File: src/rtl/gpr_wb_arbiter.sv
// gpr_wb_arbiter: shares the single GPR write port between the EX and MEM
// writeback stages, keeps a per-register pending-write scoreboard for read
// hazard detection, and runs a clear sequence that zeroes r1..r31.
//
// state | meaning
// ------+---------------------------------------------------------------
// IDLE  | normal operation, EX/MEM arbitration active
// CLEAR | writing 0 to register idx each cycle, requesters stalled
// DRAIN | one settling cycle after the last clear write, still busy
module gpr_wb_arbiter #(
    parameter int DW    = 32,
    parameter int AW    = 5,
    parameter int CNT_W = 2
) (
    input  logic          clk,
    input  logic          rst,
    input  logic          ex_valid,
    input  logic [AW-1:0] ex_addr,
    input  logic [DW-1:0] ex_data,
    output logic          ex_ready,
    input  logic          mem_valid,
    input  logic [AW-1:0] mem_addr,
    input  logic [DW-1:0] mem_data,
    output logic          mem_ready,
    input  logic          claim_valid,
    input  logic [AW-1:0] claim_addr,
    output logic          claim_ready,
    input  logic [AW-1:0] rd_addr_a,
    input  logic [AW-1:0] rd_addr_b,
    output logic          hazard_a,
    output logic          hazard_b,
    input  logic          clr_start,
    output logic          clr_busy,
    output logic          gpr_wren,
    output logic [AW-1:0] gpr_addr,
    output logic [DW-1:0] gpr_data
);

    localparam int NREG = 2 ** AW;
    localparam logic [CNT_W-1:0] CNT_MAX  = {CNT_W{1'b1}};
    localparam logic [AW-1:0]    IDX_LAST = {AW{1'b1}};

    typedef enum logic [1:0] {
        ST_IDLE  = 2'd0,
        ST_CLEAR = 2'd1,
        ST_DRAIN = 2'd2
    } state_t;

    state_t           state;
    state_t           state_nxt;
    logic             rr_mem;      // 0: EX wins a tie, 1: MEM wins a tie
    logic [AW-1:0]    idx;
    logic             clr_enter;
    logic             both_valid;
    logic [CNT_W-1:0] cnt [NREG];
    logic [NREG-1:0]  claim_hit;
    logic [NREG-1:0]  retire_hit;

    assign both_valid = ex_valid & mem_valid;
    assign clr_enter  = (state == ST_IDLE) & clr_start;
    assign clr_busy   = (state != ST_IDLE);

    // Next-state and grant decode; grants only happen in IDLE.
    always_comb begin
        state_nxt = state;
        ex_ready  = 1'b0;
        mem_ready = 1'b0;
        case (state)
            ST_IDLE: begin
                if (both_valid) begin
                    ex_ready  = ~rr_mem;
                    mem_ready = rr_mem;
                end else begin
                    ex_ready  = ex_valid;
                    mem_ready = mem_valid;
                end
                if (clr_start) state_nxt = ST_CLEAR;
            end
            ST_CLEAR: begin
                if (idx == IDX_LAST) state_nxt = ST_DRAIN;
            end
            ST_DRAIN: begin
                state_nxt = ST_IDLE;
            end
            default: state_nxt = ST_IDLE;
        endcase
    end

    // State register, round-robin pointer and clear index.
    always_ff @(posedge clk or posedge rst) begin
        if (rst) begin
            state  <= ST_IDLE;
            rr_mem <= 1'b0;
            idx    <= '0;
        end else begin
            state <= state_nxt;
            if (state == ST_IDLE && both_valid) rr_mem <= ~rr_mem;
            if (clr_enter) idx <= AW'(1);
            else if (state == ST_CLEAR) idx <= idx + AW'(1);
        end
    end

    // Registered GPR write port; writes to r0 are granted but never issued.
    always_ff @(posedge clk or posedge rst) begin
        if (rst) begin
            gpr_wren <= 1'b0;
            gpr_addr <= '0;
            gpr_data <= '0;
        end else if (state == ST_CLEAR) begin
            gpr_wren <= 1'b1;
            gpr_addr <= idx;
            gpr_data <= '0;
        end else if (ex_ready) begin
            gpr_wren <= (ex_addr != '0);
            gpr_addr <= ex_addr;
            gpr_data <= ex_data;
        end else if (mem_ready) begin
            gpr_wren <= (mem_addr != '0);
            gpr_addr <= mem_addr;
            gpr_data <= mem_data;
        end else begin
            gpr_wren <= 1'b0;
        end
    end

    // One-hot claim and retire strobes per register.
    always_comb begin
        claim_hit  = '0;
        retire_hit = '0;
        if (claim_valid && claim_ready && claim_addr != '0) claim_hit[claim_addr] = 1'b1;
        if (gpr_wren) retire_hit[gpr_addr] = 1'b1;
    end

    // Scoreboard counters; a same-cycle claim and retire cancel out.
    always_ff @(posedge clk or posedge rst) begin
        if (rst) begin
            for (int r = 0; r < NREG; r++) cnt[r] <= '0;
        end else if (clr_enter) begin
            for (int r = 0; r < NREG; r++) cnt[r] <= '0;
        end else begin
            for (int r = 1; r < NREG; r++) begin
                if (claim_hit[r] && !retire_hit[r]) begin
                    if (cnt[r] != CNT_MAX) cnt[r] <= cnt[r] + CNT_W'(1);
                end else if (retire_hit[r] && !claim_hit[r]) begin
                    if (cnt[r] != '0) cnt[r] <= cnt[r] - CNT_W'(1);
                end
            end
        end
    end

    // A full counter may still take a claim if it retires in the same cycle.
    always_comb begin
        claim_ready = ~clr_busy & ((claim_addr == '0) ||
                                   (cnt[claim_addr] != CNT_MAX) ||
                                   (gpr_wren && gpr_addr == claim_addr));
        hazard_a    = (rd_addr_a != '0) && (cnt[rd_addr_a] != '0);
        hazard_b    = (rd_addr_b != '0) && (cnt[rd_addr_b] != '0);
    end

endmodule

File: config.mk
export PLATFORM = asap7
export DESIGN_NAME = gpr_wb_arbiter
export DESIGN_NICKNAME = d
export VERILOG_FILES = /design/src/rtl/gpr_wb_arbiter.sv
export SDC_FILE = /design/constraint.sdc
export NUM_CORES = 1
export LEC_CHECK = 0
export BUFFER_PORTS_ARGS = -buffer_cell BUFx2_ASAP7_75t_R
export CORE_ASPECT_RATIO = 1.75
export CORE_MARGIN = 2.5
export CORE_UTILIZATION = 52
export CORNER = TC
export DETAILED_ROUTE_END_ITERATION = 6
export PLACE_DENSITY = 0.75
export REMOVE_ABC_BUFFERS = 1
export SYNTH_ARGS = -nofsm -noshare
export SYNTH_HDL_FRONTEND = slang
export SYNTH_SLANG_ARGS = --single-unit
File: constraint.sdc
# times in ps, capacitances in fF
create_clock -name clk -period 541 [get_ports clk]
set_input_delay 27.05 -clock clk [delete_from_list [all_inputs] [get_ports clk]]
set_output_delay 27.05 -clock clk [all_outputs]
set_load 0.5 [all_outputs]
==> impl_metrics.env, run 1 <==
export IMPL_status="finished, final reports clean"
export IMPL_dp_cells=1501
export IMPL_yosysSeqAreaShare_pct=30.6
export IMPL_synth_top_cell_area_share_pct=30.6
export IMPL_grt_pass1_wl_um=5830
export IMPL_drt_iter0_markers=394
export IMPL_ant_nets=0
export IMPL_firstDrtPassIters=4
export IMPL_setup_viol=0
export IMPL_insertion_delay_ps=75
export IMPL_avgSynthCellArea_um2=0.115
export IMPL_grt_max_degree=69
export IMPL_hp_start="ex_data[20]"
export IMPL_crit_path_max_incr_delay_ps=97
export IMPL_routedWlPerCell_um=2.40
export IMPL_grt_pass1_vias=10800
export IMPL_clkSinkCount=108
export IMPL_grt_ovfl_total=0
export IMPL_area_delta_synth_final_pct=18.0
export IMPL_port_buffers=138
export IMPL_die_area_um2=449
export IMPL_numCtsBuffers=9
export IMPL_place_detailed_hpwl_um=2840
export IMPL_critPathCaptureType="primary output"
export IMPL_diodes=0
export IMPL_crit_chain="XNOR2x2 > OR4x1 > OR3x1 > INVx1 > AO211x2 > BUFx6f > AND2x2 > BUFx2"
export IMPL_synth_most_common_cell="INVx1"
export IMPL_globalRouteTotalUtil_pct=10.0
export IMPL_p_leak_nw=131
export IMPL_max_freq_mhz=2110
export IMPL_drive_above_1_share_pct=34.7
export IMPL_rows=77
export IMPL_hold_path_class="input pin to flip-flop"
export IMPL_r2r_end="cnt[50]"
export IMPL_final_fill_count=1361
export IMPL_vias=12000
export IMPL_htree_levels=3
export IMPL_drc=0
export IMPL_hold_violations=0
export IMPL_synthDistinctLibCells=33
export IMPL_whs_endpoint="gpr_data[20]"
export IMPL_p_per_area_nw_per_um2=5900
export IMPL_die_h_um=26.2
export IMPL_initial_core_util_pct=53.5
export IMPL_crit_fanout=39
export IMPL_maxSlewViolCount=0
export IMPL_cts_resized=0
export IMPL_start_kind="flip-flop"
export IMPL_nets=1559
export IMPL_power_total_mw=0.932
export IMPL_ys_ff_latch=108
export IMPL_final_setup_tns_ps=0
export IMPL_hold_depth=4
export IMPL_async_reset_ff_share_pct=100
export IMPL_synthCells=1164
export IMPL_yosysTopAreaCell="DFFASRHQNx1"
export IMPL_required_ps=514
export IMPL_peakVddDrop_uv=2090
export IMPL_yosys_top_cells_count="194 x INVx1, 131 x AND3x1, 125 x AO21x1"
export IMPL_worstSetupPathType="flip-flop to primary output"
export IMPL_fin_cells=1623
export IMPL_cts_root_buf="BUFx4"
export IMPL_cts_setup_buffers=0
export IMPL_path_clk_slew_ps=32
export IMPL_worstPathArrival_ps=446
export IMPL_routed_wirelength_um=3890
export IMPL_reg2reg_depth=9
export IMPL_die_w_um=17.1
export IMPL_tritoncts="built"
export IMPL_r2r_slack_ps=110
export IMPL_ios=139
export IMPL_place_gp_congestion=0.593
export IMPL_synth_area_leaders="DFFASRHQNx1 31%, AND3x1 8.6%, AO21x1 8.2%"
export IMPL_min_period_ps=473
export IMPL_r2r_start="gpr_addr[2]"
export IMPL_worst_slew_pin_slew_ps=279
export IMPL_place_ws_ps=83.8
export IMPL_synth_flop_cell="DFFASRHQNx1"
export IMPL_coreArea_um2=250
export IMPL_fin_crit_sh_pct=87.5
export IMPL_slew_headroom_pct=12.7
export IMPL_netlist_area_um2=134
export IMPL_via_per_inst=7.39
export IMPL_clock_path_buffers=2
export IMPL_yosysWarnings=1
export IMPL_crit_path_top_delay_cell="DFFASRHQNx1"
export IMPL_fin_ws_ps=67.8
export IMPL_max_cap_violations=0
export IMPL_rsz0062_at_grt="no"
export IMPL_clock_skew_ps=6.95
-- metal layers --
layer / wire length [um] / track usage (%) / share of wire, % / up-vias
M1: - / - / - / 4523
M2: 1130 / 18.6 / 29 / 6450
M3: 2000 / 21.4 / 51 / 929
M4: 638 / 6.03 / 16 / 90
M5: 122 / 2.82 / 3.1 / 0
M6: 0 / 0 / 0 / 0
M7: 0 / 0 / 0 / -
-- how the worst max path moves through the flow --
| stage | startpoint | depth (start not counted) | end |
|---|---|---|---|
| after floorplan | gpr_addr[4] | 8 | cnt[10] |
| after global placement | claim_addr[0] | 12 | cnt[50] |
| after detailed placement | claim_addr[0] | 12 | cnt[50] |
| after CTS | cnt[16] | 9 | claim_ready |
| after global routing | gpr_addr[2] | 8 | claim_ready |
| final | gpr_addr[2] | 8 | claim_ready |
-- cell type report --
class	instances	area (um2)	share of cell area, %
sequential	108	40.9	25.9
clock inverter	6	0.758	0.480
clock buffer	10	1.12	0.710
multi-input combinational	785	78.1	49.4
timing repair buffer	258	19.4	12.2
tie	108	4.72	2.99
inverter	194	8.51	5.39
tap	154	4.49	2.84
-- stage by stage --
step	utilization, %	instance area [um2]	hold WS [ps]
3_5_place_dp	59.3	148	54.3
6_report	63.1	158	7.44
2_1_floorplan	-	132	37.7
5_1_grt	63.1	158	1.82
3_3_place_gp	59.3	148	54.3
4_1_cts	63.1	158	3.41
-- registers in the layout (all words and copies together) (netlist names) --
register	flops
state	2
gpr_wren	1
rr_mem	1
gpr_data	32
cnt	62
idx	5
gpr_addr	5
-- critical path, delay by kind of cell (launching register included) --
kind,cells,cell delay [ps]
AND/OR/NAND/NOR,3,99
flip-flops,1,97
buffers and inverters,3,72
XOR/XNOR,1,49
AO/OA/AOI/OAI,1,46
-- layout by cell type, fill, tap and decap left out, drive strengths merged --
cell type,count
OAI21,12
OA33,1
AND3,131
AO31,1
BUF,268
AND2,35
AO22,2
AOI21,8
AO21,125
NAND2,73
OR3,65
AO211,1
AO32,2
OR2,25
AO221,5
CKINVDC,1
OA21,80
OR5,3
NOR2,34
OA211,85
AND5,2
XNOR2,7
OR4,8
AOI211,25
INV,199
AOI221,2
AND4,45
DFFASRHQN,108
NAND3,8
TIEHI,108
-- kinds of logic after synthesis --
logic type                Yosys count  synth area share (%)
AOI/OAI and AO/OA                 349                  28.3
xor gates and xnor gates            7                 0.849
buffers and inverters             270                  11.1
DFF                               108                  30.6
other                               1                0.0327
and+or+nand+nor                   429                  29.1
-- report_power, final --
| group | internal [mW] | switching, mW |
|---|---|---|
| combinational | 0.248 | 0.256 |
| clock | 0.0440 | 0.0875 |
| sequential | 0.234 | 0.0626 |
-- what timing repair did --
item	CTS	global route
setup endpoints to repair	0	0
hold buffers	105	1
hold endpoints to repair	62	1
Note: power is estimated with default switching activity, not from simulation.
==> run 2: changes to the inputs <==
--- a/config.mk
+++ b/config.mk
@@ -6,12 +6,14 @@
 export NUM_CORES = 1
 export LEC_CHECK = 0
 export BUFFER_PORTS_ARGS = -buffer_cell BUFx2_ASAP7_75t_R
+export CELL_PAD_IN_SITES_DETAIL_PLACEMENT = 1
+export CELL_PAD_IN_SITES_GLOBAL_PLACEMENT = 1
 export CORE_ASPECT_RATIO = 1.75
 export CORE_MARGIN = 2.5
-export CORE_UTILIZATION = 52
+export CORE_UTILIZATION = 40
 export CORNER = TC
 export DETAILED_ROUTE_END_ITERATION = 6
-export PLACE_DENSITY = 0.75
+export PLACE_DENSITY_LB_ADDON = 0.1
 export REMOVE_ABC_BUFFERS = 1
 export SYNTH_ARGS = -nofsm -noshare
 export SYNTH_HDL_FRONTEND = slang
==> run 2 against run 1 <==
Against the previous run: total power rose by 1.0%; cell area fell by 2.7%; largest cell class unchanged; clock power rose by 24%; hold slack got worse by 3.4 ps.
==> impl_metrics.env, run 2 (synthesis results as in run 1) <==
export IMPL_die_w_um=18.8
export IMPL_drc=0
export IMPL_grt_busiest_layer="M3"
export IMPL_required_ps=514
export IMPL_port_buffers=138
export IMPL_rows=88
export IMPL_diodes=0
export IMPL_via_per_inst=7.40
export IMPL_routedWlPerCell_um=2.69
export IMPL_start_kind="flip-flop"
export IMPL_clock_path_buffers=2
export IMPL_clock_skew_ps=5.26
export IMPL_htree_levels=3
export IMPL_final_common_cell="INVx1"
export IMPL_min_period_ps=461
export IMPL_worstPathArrival_ps=434
export IMPL_multi_input_area_um2=78.1
export IMPL_die_area_um2=550
export IMPL_wl_m2_um=1410
export IMPL_grt_max_degree=64
export IMPL_rsz0062_at_grt="no"
export IMPL_clkSinkCount=108
export IMPL_final_setup_tns_ps=0
export IMPL_vias=11600
export IMPL_final_fill_count=2401
export IMPL_initial_core_util_pct=40.9
export IMPL_worst_slew_pin_slew_ps=217
export IMPL_numCtsBuffers=9
export IMPL_grtUsagem2_pct=16.3
export IMPL_cts_resized=0
export IMPL_power_total_mw=0.941
export IMPL_coreArea_um2=327
export IMPL_routed_wirelength_um=4230
export IMPL_path_clk_slew_ps=22
export IMPL_wl_m3_um=2220
export IMPL_max_cap_violations=0
export IMPL_hold_path_class="input pin to flip-flop"
export IMPL_grt_pass1_wl_um=6260
export IMPL_worstSetupPathType="flip-flop to primary output"
export IMPL_place_gp_congestion=0.595
export IMPL_place_detailed_hpwl_um=3180
export IMPL_grt_ovfl_total=0
export IMPL_cts_root_buf="BUFx8"
export IMPL_p_per_area_nw_per_um2=6120
export IMPL_area_delta_synth_final_pct=14.8
export IMPL_ios=139
export IMPL_tritoncts="built"
export IMPL_slew_headroom_pct=32.1
export IMPL_placed_cell_area_um2=149
export IMPL_max_freq_mhz=2170
export IMPL_insertion_delay_ps=61
export IMPL_hold_violations=0
export IMPL_final_cell_mix="193 x INVx1, 172 x BUFx2, 131 x AND3x1"
export IMPL_use_m3_pct=20.1
export IMPL_grt_pass1_vias=10800
export IMPL_status="finished, final reports clean"
export IMPL_final_area_um2=154
export IMPL_drive_above_1_share_pct=31.3
export IMPL_p_leak_nw=125
export IMPL_setup_viol=0
export IMPL_critPathCaptureType="primary output"
export IMPL_maxSlewViolCount=0
export IMPL_use_m4_pct=5.32
export IMPL_fin_crit_sh_pct=85.2
export IMPL_m4WireLength_um=532
export IMPL_drt_iter0_markers=289
export IMPL_reg_top3="cnt: 62 flops, gpr_data: 32 flops"
export IMPL_top_register="cnt"
export IMPL_die_h_um=29.2
export IMPL_ant_nets=0
export IMPL_peakVddDrop_uv=2570
export IMPL_globalRouteTotalUtil_pct=8.99
export IMPL_crit_fanout=47
export IMPL_firstDrtPassIters=4
export IMPL_nets=1486
export IMPL_regArea_um2=40.9
export IMPL_largest_register_ff_count=62
run 2: cell types whose count changed in the layout (fill, tap and decap cells not counted), sizes merged:
| cell | delta |
|---|---|
| CKINVDC | -1 |
| BUF | -72 |
| INV | -1 |
run 2: final cells by class:
class | instances | share of cell area (%)
clock buffer | 11 | 1.25
clock inverter | 4 | 0.266
inverter | 194 | 5.54
multi-input combinational | 785 | 50.8
sequential | 108 | 26.6
tap | 176 | 3.34
tie | 108 | 3.07
timing repair buffer | 185 | 9.08
run 2: critical path: stages, from the launching register on:
cell and delay [ps]:
DFFASRHQNx1 80, INVx1 32, OA211x2 38, OA21x2 25, OR4x1 37, NOR2x1 14
AO211x2 30, BUFx6f 32, AND2x2 37, BUFx2 20
run 2: timing repair:
item                                   4_1_cts  5_1_grt
endpoints found under the hold margin       32        5
setup buffers                                0        0
setup endpoints to repair                    0        0
hold buffers                                32        2
run 2: power breakdown:
group / switching, mW / internal (mW) / leakage (nW)
Sequential: 0.0629 / 0.235 / 16.0
Combinational: 0.251 / 0.228 / 106
Clock: 0.0905 / 0.0738 / 3.14
run 2: worst paths after layout:
path | startpoint | to | slack, ps | cells after the start
worst max-delay path | cnt[11] | claim_ready | 80 | 9
worst min-delay path | clr_start | cnt[9] | 4 | 3
worst max register to register | cnt[11] | cnt[10] | 108 | 10
worst min register to register | idx[4] | state[1] | 77 | 2
max in group asynchronous | rst | gpr_addr[2] | 405 | 4
min in group asynchronous | rst | cnt[43] | 8 | 3
run 2: metrics by stage:
step / util [%] / worst slack [ps] / cells / hold slack, ps
after floorplan: - / 15.0 / 1195 / 37.7
after global placement: 45.5 / 102 / 1522 / 54.2
after detailed placement: 45.5 / 97.7 / 1522 / 54.5
after CTS: 47.0 / 95.4 / 1569 / 1.15
after global routing: 47.0 / 71.0 / 1571 / 1.36
final: 47.0 / 79.9 / 1571 / 4.07
run 2: metal layers:
metal | part of all wire (%) | vias to the layer above
M1 | - | 4376
M2 | 33 | 6591
M3 | 53 | 604
M4 | 13 | 49
M5 | 1.4 | 0
M6 | 0 | 0
M7 | 0 | -
